<file path="src/rtl/fv_issue_sched.sv">
`default_nettype none
// ============================================================================
// Module   : fv_issue_sched
// Purpose  : Packs buffered FV generator instructions onto the per-cycle
//            instruction-fetch slot bus (the same bus FV_cov observes).
//            Single-instruction pushes land in a DEPTH-entry FIFO. While a
//            run is active, up to SLOTS entries per cycle are issued into
//            contiguous slots, oldest first. Issue honours dut_stall and a
//            per-run budget. Once the budget is spent, a QUIESCE-cycle
//            drain window runs before done is raised.
// Ports    : clk, reset_ (sync, active-high)
//            gen_valid/gen_instr/gen_ready   - generator push handshake
//            start/num_instr                 - run launch and budget
//            dut_stall                       - DUT back-pressure
//            IF_instruction_out_valid/_out   - registered slot bus
//            busy/done/issued_cnt            - run status
// Options  : define FV_ISSUE_SCHED_COV_EN to compile in cover properties
//            and assertions. Behaviour is identical either way.
// Revision : 1.0 - initial release
// ============================================================================
module fv_issue_sched #(
  parameter int SLOTS   = 2,
  parameter int INSTR_W = 32,
  parameter int DEPTH   = 8,
  parameter int QUIESCE = 4
) (
  input  logic                     clk,
  input  logic                     reset_,
  input  logic                     gen_valid,
  input  logic [INSTR_W-1:0]       gen_instr,
  output logic                     gen_ready,
  input  logic                     start,
  input  logic [7:0]               num_instr,
  input  logic                     dut_stall,
  output logic [SLOTS-1:0]         IF_instruction_out_valid,
  output logic [SLOTS*INSTR_W-1:0] IF_instruction_out,
  output logic                     busy,
  output logic                     done,
  output logic [7:0]               issued_cnt
);

  localparam int c_PTR_W = (DEPTH > 1) ? $clog2(DEPTH) : 1;
  localparam int c_CNT_W = $clog2(DEPTH) + 1;
  localparam int c_CMP_W = (c_CNT_W > 8) ? c_CNT_W : 8;
  localparam int c_Q_W   = (QUIESCE > 1) ? $clog2(QUIESCE) : 1;

  typedef enum logic [1:0] {
    S_IDLE  = 2'd0,
    S_ISSUE = 2'd1,
    S_DRAIN = 2'd2,
    S_DONE  = 2'd3
  } state_t;

  state_t                   r_state;
  logic [INSTR_W-1:0]       r_mem [DEPTH];
  logic [c_PTR_W-1:0]       r_wr_ptr;
  logic [c_PTR_W-1:0]       r_rd_ptr;
  logic [c_CNT_W-1:0]       r_count;
  logic [7:0]               r_remaining;
  logic [7:0]               r_issued;
  logic [c_Q_W-1:0]         r_qcnt;
  logic [SLOTS-1:0]         r_valid;
  logic [SLOTS*INSTR_W-1:0] r_data;

  logic                     w_push;
  logic                     w_load;
  logic [c_CNT_W-1:0]       w_n_issue;
  logic [7:0]               w_rem_after;
  logic [SLOTS-1:0]         w_valid;
  logic [SLOTS*INSTR_W-1:0] w_data;

  // Registered count only: a pop in this cycle frees space next cycle.
  assign gen_ready   = (r_count < c_CNT_W'(DEPTH));
  assign w_push      = gen_valid & gen_ready;
  assign w_load      = start & ((r_state == S_IDLE) | (r_state == S_DONE));
  assign w_rem_after = r_remaining - 8'(w_n_issue);

  // n_issue = min(SLOTS, count, remaining), gated by ISSUE and !dut_stall.
  // This cycle's push is excluded because count is the registered value.
  always_comb begin
    w_n_issue = c_CNT_W'(SLOTS);
    if (r_count < w_n_issue) w_n_issue = r_count;
    if (c_CMP_W'(r_remaining) < c_CMP_W'(w_n_issue)) w_n_issue = c_CNT_W'(r_remaining);
    if ((r_state != S_ISSUE) || dut_stall) w_n_issue = '0;
  end

  // Slot k takes the k-th oldest entry. Unused slots stay at zero.
  always_comb begin
    w_valid = '0;
    w_data  = '0;
    for (int k = 0; k < SLOTS; k++) begin
      if (c_CNT_W'(k) < w_n_issue) begin
        w_valid[k]                   = 1'b1;
        w_data[k*INSTR_W +: INSTR_W] = r_mem[r_rd_ptr + c_PTR_W'(k)];
      end
    end
  end

  // Storage holds no reset. Emptiness is tracked by the pointers and count.
  always_ff @(posedge clk) begin
    if (w_push) r_mem[r_wr_ptr] <= gen_instr;
  end

  always_ff @(posedge clk) begin
    if (reset_) begin
      r_state     <= S_IDLE;
      r_wr_ptr    <= '0;
      r_rd_ptr    <= '0;
      r_count     <= '0;
      r_remaining <= '0;
      r_issued    <= '0;
      r_qcnt      <= '0;
      r_valid     <= '0;
      r_data      <= '0;
    end else begin
      if (w_push) r_wr_ptr <= r_wr_ptr + c_PTR_W'(1);
      r_rd_ptr <= r_rd_ptr + c_PTR_W'(w_n_issue);
      r_count  <= r_count + c_CNT_W'(w_push) - w_n_issue;
      r_valid  <= w_valid;
      r_data   <= w_data;

      case (r_state)
        S_IDLE, S_DONE: begin
          if (start) begin
            r_remaining <= num_instr;
            r_issued    <= '0;
            r_qcnt      <= '0;
            r_state     <= (num_instr == 8'd0) ? S_DRAIN : S_ISSUE;
          end
        end
        S_ISSUE: begin
          r_remaining <= w_rem_after;
          r_issued    <= r_issued + 8'(w_n_issue);
          if (w_rem_after == 8'd0) begin
            r_qcnt  <= '0;
            r_state <= S_DRAIN;
          end
        end
        S_DRAIN: begin
          if (r_qcnt == c_Q_W'(QUIESCE - 1)) r_state <= S_DONE;
          else                               r_qcnt  <= r_qcnt + c_Q_W'(1);
        end
        default: r_state <= S_IDLE;
      endcase
    end
  end

  assign IF_instruction_out_valid = r_valid;
  assign IF_instruction_out       = r_data;
  assign busy                     = (r_state == S_ISSUE) | (r_state == S_DRAIN);
  assign done                     = (r_state == S_DONE);
  assign issued_cnt               = r_issued;

`ifdef FV_ISSUE_SCHED_COV_EN
  // Budget captured at launch, kept only to bound issued_cnt.
  logic [7:0] r_loaded;
  always_ff @(posedge clk) begin
    if (reset_)      r_loaded <= '0;
    else if (w_load) r_loaded <= num_instr;
  end

  ast_valid_thermo: assert property (@(posedge clk) disable iff (reset_)
    ((r_valid & (r_valid + SLOTS'(1))) == '0));
  ast_issued_le_budget: assert property (@(posedge clk) disable iff (reset_)
    (r_issued <= r_loaded));

  cov_all_slots: cover property (@(posedge clk) disable iff (reset_) (&r_valid));
  cov_fifo_full: cover property (@(posedge clk) disable iff (reset_)
    (r_count == c_CNT_W'(DEPTH)));
  cov_stall_in_issue: cover property (@(posedge clk) disable iff (reset_)
    ((r_state == S_ISSUE) && dut_stall && (r_count != '0)));
  cov_partial_final: cover property (@(posedge clk) disable iff (reset_)
    ((r_state == S_ISSUE) && (w_n_issue != '0) && (w_rem_after == 8'd0) &&
     (w_n_issue < c_CNT_W'(SLOTS))));
`endif

endmodule
`default_nettype wire

</file>
<file path="config.mk">
export PLATFORM = asap7
export DESIGN_NAME = fv_issue_sched
export DESIGN_NICKNAME = d
export VERILOG_FILES = /design/src/rtl/fv_issue_sched.sv
export SDC_FILE = /design/constraint.sdc
export NUM_CORES = 1
export LEC_CHECK = 0
export BUFFER_PORTS_ARGS = -buffer_cell BUFx2_ASAP7_75t_R
export CAP_MARGIN = 20
export CORE_MARGIN = 0.5
export CORE_UTILIZATION = 45
export CORNER = TC
export DETAILED_ROUTE_END_ITERATION = 16
export PLACE_DENSITY = 0.73
export SLEW_MARGIN = 10
export SYNTH_ARGS = -nofsm -noshare
export SYNTH_HDL_FRONTEND = slang
export SYNTH_SLANG_ARGS = --single-unit
</file>
<file path="constraint.sdc">
# times in ps, capacitances in fF
create_clock -name clk -period 730 [get_ports clk]
set_input_delay 146 -clock clk [delete_from_list [all_inputs] [get_ports clk]]
set_output_delay 146 -clock clk [all_outputs]
set_load 2 [all_outputs]
</file>
==> impl_metrics.ini, run 1 <==
[worst_setup_path]
worstPathMaxFanout = 9
crit_top_cell = AO221x1
worst-path-buf-inv = 1
r2r_slack_ps = 199
end_kind = flip-flop
cpMaxStageDelayCell = DFFHQNx1
max_stage_delay_ps = 87
required_ps = 807
arrival_ps = 609
path_cells = INVx3, OR3x1, AO221x1, AO21x2, OR2x4, FAx1, AND2x2, XNOR2x2, OR4x1, AO221x1, AO211x2, AO21x1, AOI221x1
crit_path_start_kind = flip-flop
cp.depth = 13
crit_type = flip-flop to flip-flop
reg2reg_depth = 13
critical_path.top_delay_family = compound AO/OA/AOI/OAI gates

[cts]
cts_resized = 0
cts_hold_buf = 0
cts_tree = done
clkTransAtPathRegs_ps = 16
htreeDepth = 1
post-cts-setup-buffers = 0
cts.sinks = 352
cts_buffer_depth = 3
cts_made_buffers = 20
clock-root-buffer = BUFx8
clock_latency_ps = 93

[cells_and_area]
nets = 1971
diodes = 0
layout_commonest_cell = AO21x1
drive_gt1_frac = 0.258
area_delta_synth_final_pct = 5.81
fin_cells = 2105
layout_common_cells = AO21x1 (370), DFFHQNx1 (349), NOR2x1 (271)

[routing]
vias = 15600
routed-wl-m4_um = 396
dr.pass1.iters = 4
m2Wirelength_um = 1790
drc_errors = 0
drt_iter0_markers = 312
ant_nets = 0
wl_m3_um = 2290
wl_per_cell_um = 2.18
routed_wl_um = 4580
vias_per_cell = 7.42

[floorplanning]
initial_utilization = 0.453
die-area_um2 = 579
chipHeight_um = 24.1
core_um2 = 528
boundaryPins = 122
core.rowCount = 85
die_x_um = 24.1

[placement]
portBuffers = 121
place_inst = 2069
dp_hpwl_um = 2640
gp_congestion = 0.538

[pwr]
power_density_nw_per_um2 = 8510
ir_worst_vdd_mv = 2.42
leakage_nw = 226
power_mw = 2.15

[timing]
setup_viol = 0
period_share = 0.728
max_slew_margin = 0.249
tns_ps = 0
fin_worst_skew_ps = 11.4
fin_crit_ps = 531
hold_viol_final = 0
whs_ps = 63.4
clock.fmax_mhz = 1880
worstMarginPinSlew_ps = 240
rsz0062_at_grt = false
drv_slew = 0

[synthesis]
synthArstFlopShare = 0
ys_ff_latch = 352
synth-main-ff-cell = DFFHQNx1
synth_nets = 1954
yosysUniqueCellTypes = 45
synth_comb_area_leader = compound AO/OA/AOI/OAI gates
synth_compound_area_frac = 0.262
synth_adder_area_share = 0.00481
synth_xor_area_frac = 0.00548
yosysWarnings = 1
yosysSeqAreaShare = 0.429
yosys.area_share.simple = 0.219
netlist_area_um2 = 239
netlist_instances = 1904
syn_avg_cell_area_um2 = 0.126

[grt]
grt_first_pass_wirelength_um = 7280
grt_max_degree = 149
grt_usage = 0.0946
grt_pass1_vias = 14800
overflow = 0

[outcome]
outcome = complete, no violations

[min_path]
holdPathStages = 1
hp-class = flip-flop to flip-flop

[job]
cap_viol_max_count = 0
report_power, final:
group	internal [mW]	switching, mW
clock	0.252	0.200
combinational	0.395	0.290
sequential	0.874	0.143
worst register-to-register path: stages, from the launching register on:
cell	delay, ps
DFFHQNx1	87
INVx3	20
OR3x1	39
AO221x1	39
AO21x2	42
OR2x4	41
FAx1	37
AND2x2	35
XNOR2x2	35
OR4x1	38
AO221x1	33
AO211x2	30
AO21x1	25
AOI221x1	15
area by class of cell:
type	instances	area, um^2
clock inverters	2	0.204
flip-flops and latches	352	103
clock buffers	34	8.81
repair buffers	141	10.9
multi-input cells	1225	118
fillers	2594	275
inverters	181	8.03
well taps	170	4.96
flip-flops by register name, summed over array words and instances (netlist names):
name,flops
IF_instruction_out_valid,2
r_count,4
r_rd_ptr,3
r_mem,256
r_wr_ptr,3
IF_instruction_out,64
r_state,2
issued_cnt,8
r_remaining,8
r_qcnt,2
cells in the mapped netlist, types with 2 or more instances:
cell | n | area share
AND3x1 | 14 | 0.0051
AO221x1 | 3 | 0.0018
AND5x1 | 5 | 0.0024
DFFHQNx1 | 352 | 0.43
FAx1 | 5 | 0.0043
AOI211x1 | 4 | 0.0029
BUFx3 | 13 | 0.0048
AO21x1 | 370 | 0.14
OR2x2 | 46 | 0.017
INVx1 | 180 | 0.033
BUFx2 | 128 | 0.039
AND2x4 | 2 | 0.0012
NOR2x1 | 271 | 0.099
AOI221x1 | 2 | 0.0017
XOR2x2 | 2 | 0.0013
BUFx6f | 3 | 0.0018
AO32x1 | 4 | 0.0020
OAI21x1 | 35 | 0.017
OA211x2 | 185 | 0.090
AND4x1 | 3 | 0.0013
OR3x1 | 46 | 0.017
XNOR2x1 | 2 | 0.0015
OA21x2 | 4 | 0.0017
XNOR2x2 | 4 | 0.0027
AOI21x1 | 10 | 0.0049
OR4x1 | 5 | 0.0021
NAND2x1 | 127 | 0.046
AND2x2 | 62 | 0.023
routing by layer:
layer  track usage  share of wire  vias up
M3           0.202           0.50      685
M1               -              -     6354
M5          0.0162          0.023        0
M6               0              0        0
M7               0              0        -
M4          0.0197          0.086      113
M2           0.219           0.39     8458
kinds of logic after synthesis:
group	after synthesis
xor gates and xnor gates	8
adders and majority gates	6
and+or+nand+nor	588
AOI/OAI and AO/OA	623
DFF	352
buffers and inverters	327
stage by stage:
| step | setup slack, ps | instance area [um^2] | utilization |
|---|---|---|---|
| after floorplan | 180 | 239 | - |
| after global placement | 150 | 244 | 0.462 |
| after detailed placement | 146 | 244 | 0.462 |
| after CTS | 202 | 253 | 0.480 |
| after global routing | 187 | 253 | 0.480 |
| final | 199 | 253 | 0.480 |
final timing paths:
check	from	end
worst max-delay path	r_state[1]	r_qcnt[1]
worst min-delay path	r_qcnt[1]	r_qcnt[1]
worst max register to register	r_state[1]	r_qcnt[1]
worst min register to register	r_qcnt[1]	r_qcnt[1]
Note: power is estimated with default switching activity, not from simulation.
==> inputs of run 2 (changes only) <==
--- a/config.mk
+++ b/config.mk
@@ -11,7 +11,7 @@
 export CORE_UTILIZATION = 45
 export CORNER = TC
 export DETAILED_ROUTE_END_ITERATION = 16
-export PLACE_DENSITY = 0.73
+export PLACE_DENSITY = 0.76
 export SLEW_MARGIN = 10
 export SYNTH_ARGS = -nofsm -noshare
 export SYNTH_HDL_FRONTEND = slang
==> constraint.sdc (replaced) <==
# times in ps, capacitances in fF
create_clock -name clk -period 460 [get_ports clk]
set_input_delay 92 -clock clk [delete_from_list [all_inputs] [get_ports clk]]
set_output_delay 92 -clock clk [all_outputs]
set_load 2 [all_outputs]
==> run 2 against run 1 <==
- sequential share of layout area shrank 0.40 points
- via count grew 1.9%
- non-clock buffer count grew 28
- final cell count grew 1.3%
- sequential power grew 57%
- die area is the same
- utilization grew 0.48 points
- clock power grew 45%
- highest routed layer unchanged
- combinational power grew 64%
- the flow now finishes with violations (max-slew violations)
==> impl_metrics.ini, run 2 (synthesized netlist as in run 1, its figures left out) <==
[outcome]
outcome = finished with violations
violations = max-slew violations

[floorplanning]
core.rowCount = 85
chipHeight_um = 24.1
die_x_um = 24.1
boundaryPins = 122
core_um2 = 528
initial_utilization = 0.453
die-area_um2 = 579

[routing]
ant_nets = 0
drt_iter0_markers = 365
routed_wl_um = 4550
wl_m3_um = 2210
m2Wirelength_um = 1800
drc_errors = 0
wl_per_cell_um = 2.13
dr.pass1.iters = 4
routed-wl-m4_um = 451
vias_per_cell = 7.46
vias = 15900

[cells_and_area]
finish.instance_area_um2 = 256
layout_commonest_cell = AO21x1
layout_common_cells = AO21x1 (370), DFFHQNx1 (349), NOR2x1 (271)
largest_register_ffs = 256
drive_gt1_frac = 0.268
area_delta_synth_final_pct = 6.87
num-fill-cells = 2541
nets = 2000
multi_input_area_um2 = 118
regMostFlops = r_mem
diodes = 0
ff_latch_area_um2 = 103

[cts]
clock_latency_ps = 93
clock-root-buffer = BUFx8
cts_tree = done
cts_made_buffers = 21
htreeDepth = 1
cts_buffer_depth = 3
clkTransAtPathRegs_ps = 17
cts_hold_buf = 0
cts.sinks = 352
cts_resized = 0

[grt]
grt_pass1_vias = 14600
overflow = 0
grt_usage = 0.0933
grt_max_degree = 225
grt_first_pass_wirelength_um = 7170

[worst_setup_path]
required_ps = 539
arrival_ps = 538
r2r_end = r_qcnt[1]
reg2reg_depth = 13
worstPathMaxFanout = 3
critical_path.top_delay_family = compound AO/OA/AOI/OAI gates
crit_type = flip-flop to flip-flop
max_stage_delay_ps = 56
crit_top_cell = AO221x1
path_cells = AND5x2, AND2x4, AO221x1, AO21x2, OR2x6, FAx1, AND2x2, XNOR2x2, OR4x1, AO221x1, AO211x2, AO21x1, AOI221x1
cpMaxStageDelayCell = DFFHQNx1
crit_path_start_kind = flip-flop
end_kind = flip-flop
worstReg2RegStart = r_remaining[2]
worst-path-buf-inv = 0
r2r_slack_ps = 1

[timing]
fin_crit_ps = 459
fin_worst_skew_ps = 10.4
clock.fmax_mhz = 2180
whs_ps = 23.9
max_slew_margin = -0.131
drv_slew = 51
period_share = 0.997
setup_viol = 0
rsz0062_at_grt = true
tns_ps = 0
hold_viol_final = 0
worstMarginPinSlew_ps = 362

[placement]
gp_congestion = 0.532
placed_area_um2 = 247
portBuffers = 121
dp_hpwl_um = 2670

[job]
cap_viol_max_count = 0

[min_path]
whs_endpoint = r_rd_ptr[1]
min_from = reset_
holdPathStages = 2
hp-class = input port to flip-flop

[pwr]
ir_worst_vdd_mv = 3.60
power_density_nw_per_um2 = 13200
leakage_nw = 231
run 2: changes by cell type in the layout (fill, tap and decap cells not counted), sizes merged:
cell,previous run,this run
CKINVDC,0,2
INV,183,184
BUF,175,199
run 2: final cells by class:
class | instances | share of cell area
Clock buffer | 30 | 0.0289
Clock inverter | 5 | 0.00388
Inverter | 181 | 0.0314
Multi-Input combinational cell | 1225 | 0.460
Sequential cell | 352 | 0.402
Tap cell | 170 | 0.0194
Timing Repair Buffer | 169 | 0.0548
run 2: worst max-delay path by stage:
stage / from / endpoint / slack, ps / cells past startpoint
finish: r_remaining[2] / r_qcnt[1] / 1 / 13
global placement: dut_stall / r_qcnt[1] / -34 / 13
global route: r_remaining[5] / r_state[1] / -14 / 13
CTS: r_remaining[6] / r_qcnt[1] / 0.8 / 13
detailed placement: dut_stall / r_qcnt[1] / -39 / 13
floorplan: r_remaining[6] / r_qcnt[1] / -28 / 14
run 2: stage by stage:
| stage | utilization | worst slack, ps | instances | power (mW) |
|---|---|---|---|---|
| floorplan | - | -27.7 | 1904 | 2.63 |
| global placement | 0.468 | -34.5 | 2095 | 2.73 |
| detailed placement | 0.468 | -38.7 | 2095 | 2.75 |
| CTS | 0.484 | 0.763 | 2130 | 3.39 |
| global route | 0.484 | -14.3 | 2132 | 3.49 |
| finish | 0.484 | 1.21 | 2132 | 3.38 |
run 2: worst register-to-register path, stage delays in order, from the launching register on:
cell	delay, ps
DFFHQNx1	56
AND5x2	37
AND2x4	21
AO221x1	33
AO21x2	29
OR2x6	27
FAx1	33
AND2x2	33
XNOR2x2	35
OR4x1	38
AO221x1	34
AO211x2	30
AO21x1	24
AOI221x1	15
run 2: report_power, final:
| group | internal [mW] | switching (mW) | leakage, nW | total, mW |
|---|---|---|---|---|
| registers | 1.39 | 0.215 | 78.6 | 1.60 |
| logic | 0.644 | 0.479 | 140 | 1.12 |
| clock network | 0.339 | 0.317 | 12.1 | 0.656 |
run 2: what timing repair did:
| action | in CTS | in global routing |
|---|---|---|
| setup buffers | 0 | 2 |
| pin swaps | 1 | 3 |
| endpoints found under the setup margin | 1 | 3 |
run 2: routing by layer:
metal,GRT usage,share of wire
M4,0.0190,0.099
M6,0,0
M7,0,0
M5,0.0143,0.018
M2,0.225,0.40
M3,0.194,0.49
==> inputs of run 3 (changes only) <==
--- a/config.mk
+++ b/config.mk
@@ -7,12 +7,15 @@
 export LEC_CHECK = 0
 export BUFFER_PORTS_ARGS = -buffer_cell BUFx2_ASAP7_75t_R
 export CAP_MARGIN = 20
+export CELL_PAD_IN_SITES_DETAIL_PLACEMENT = 1
+export CELL_PAD_IN_SITES_GLOBAL_PLACEMENT = 1
 export CORE_MARGIN = 0.5
-export CORE_UTILIZATION = 45
+export CORE_UTILIZATION = 25
 export CORNER = TC
 export DETAILED_ROUTE_END_ITERATION = 16
-export PLACE_DENSITY = 0.76
+export PLACE_DENSITY = 0.6
 export SLEW_MARGIN = 10
 export SYNTH_ARGS = -nofsm -noshare
 export SYNTH_HDL_FRONTEND = slang
 export SYNTH_SLANG_ARGS = --single-unit
+export TNS_END_PERCENT = 20
==> run 3 against run 2 <==
- the run now ends clean
- clock power rose by 16%
- sequential power about the same
- sequential share of layout area is 0.95 points lower
- final cell count up 5.7%
- largest cell class unchanged
- largest power group unchanged
==> impl_metrics.ini, run 3 (synthesized netlist as in run 1, its figures left out) <==
[worst_setup_path]
required_ps = 539
worstPathMaxFanout = 3
r2r_slack_ps = 3
critical_path.top_delay_family = compound AO/OA/AOI/OAI gates
arrival_ps = 536
end_kind = flip-flop
crit_type = flip-flop to flip-flop
worstReg2RegStart = r_remaining[5]
cpMaxStageDelayCell = DFFHQNx1
r2r_end = r_qcnt[1]
crit_path_start_kind = flip-flop
reg2reg_depth = 13
worstSetupEndpoint = r_qcnt[1]
critPathLaunch = r_remaining[5]
worst-path-buf-inv = 0
cp.depth = 13
crit_top_cell = AO221x1
max_stage_delay_ps = 56
path_cells = AND5x2, AND2x4, AO221x1, AO21x2, OR2x6, FAx1, AND2x2, XNOR2x2, OR4x1, AO221x1, AO211x2, AO21x1, AOI221x1

[timing]
hold_viol_final = 0
fin_worst_skew_ps = 10.1
tns_ps = 0
rsz0062_at_grt = true
drv_slew = 0
setup_viol = 0
setup_ws_ps = 3.27
clock.fmax_mhz = 2190
whs_ps = 27.3
worstMarginPinSlew_ps = 317
period_share = 0.993
max_slew_margin = 0.00798
fin_crit_ps = 457

[routing]
wl_per_cell_um = 2.44
vias_per_cell = 7.11
routed_wl_um = 5500
drt_iter0_markers = 354
routed-wl-m4_um = 355
dr.pass1.iters = 4
ant_nets = 0
vias = 16000
wl_m3_um = 2690
m2Wirelength_um = 2330
drc_errors = 0

[cts]
cts_made_buffers = 22
clock_latency_ps = 96
cts_tree = done
cts_buffer_depth = 3
cts_hold_buf = 0
clock-root-buffer = BUFx8
clkTransAtPathRegs_ps = 18
htreeDepth = 1
cts.sinks = 352
cts_resized = 0

[grt]
grt_usage = 0.0639
overflow = 0
busiest_layer = M2
grt_use_m2 = 0.148
grt_pass1_vias = 15800
grt_max_degree = 225
grt_first_pass_wirelength_um = 8450
grt_util_m3 = 0.134
use_m4 = 0.0163

[floorplanning]
die_x_um = 31.9
die-area_um2 = 1020
chipHeight_um = 31.9
core.rowCount = 114
core_um2 = 951
boundaryPins = 122
initial_utilization = 0.252

[cells_and_area]
nets = 2002
num-fill-cells = 4863
area_delta_synth_final_pct = 9.46
diodes = 0
finish.instance_area_um2 = 262
layout_commonest_cell = AO21x1
largest_register_ffs = 256
regMostFlops = r_mem
layout_common_cells = AO21x1 (370), DFFHQNx1 (349), NOR2x1 (271)
drive_gt1_frac = 0.270

[placement]
dp_hpwl_um = 3310
place_ws_ps = -28.8
gp_congestion = 0.525
portBuffers = 121
placed_area_um2 = 251

[outcome]
outcome = complete, no violations

[min_path]
min_from = gen_instr[21]
hp-class = input port to flip-flop

[pwr]
ir_worst_vdd_mv = 3.60
p_switching_mw = 1.06
power_density_nw_per_um2 = 13400
power_mw = 3.50
power.internal_mw = 2.44
seq_power_share = 0.458
power_frac_clock = 0.217
sw_frac_of_total = 0.302
leakage_nw = 234
combPwrFrac = 0.324

[job]
cap_viol_max_count = 0
-- run 3: layout make-up --
cell class | instances | area (um^2) | area share
clock buffer | 30 | 8.50 | 0.0325
clock inverter | 10 | 2.45 | 0.00935
inverter | 181 | 8.03 | 0.0307
multi-input combinational | 1225 | 118 | 0.449
sequential | 352 | 103 | 0.392
tap | 286 | 8.34 | 0.0318
timing repair buffer | 170 | 14.3 | 0.0545
-- run 3: how the worst min path moves through the flow --
| stage | end | cells past startpoint |
|---|---|---|
| 2_1_floorplan | r_qcnt[1] | 1 |
| 3_3_place_gp | r_qcnt[1] | 1 |
| 3_5_place_dp | r_qcnt[1] | 1 |
| 4_1_cts | r_mem[1][21] | 2 |
| 5_1_grt | r_mem[7][8] | 2 |
| 6_report | r_mem[7][21] | 2 |
-- run 3: power by group through the flow --
stage               clock network, mW  logic [mW]  registers [mW]
CTS                             0.776        1.14            1.61
global placement                    0        1.11            1.63
global route                    0.804        1.20            1.62
detailed placement                  0        1.13            1.64
floorplan                           0        1.01            1.62
finish                          0.760        1.14            1.60
-- run 3: repair_timing --
action	4_1_cts	5_1_grt
endpoints found under the setup margin	0	2
setup buffers	0	5
hold endpoints to repair	0	0
-- run 3: metrics by stage --
| stage | utilization | std cells |
|---|---|---|
| final | 0.275 | 2254 |
| after CTS | 0.275 | 2249 |
| after floorplan | - | 1904 |
| after global routing | 0.275 | 2254 |
| after detailed placement | 0.263 | 2209 |
| after global placement | 0.263 | 2209 |
-- run 3: layer usage --
layer / vias up / part of all wire
M1: 6417 / -
M2: 8965 / 0.42
M3: 545 / 0.49
M4: 102 / 0.065
M5: 0 / 0.023
M6: 0 / 0
M7: - / 0
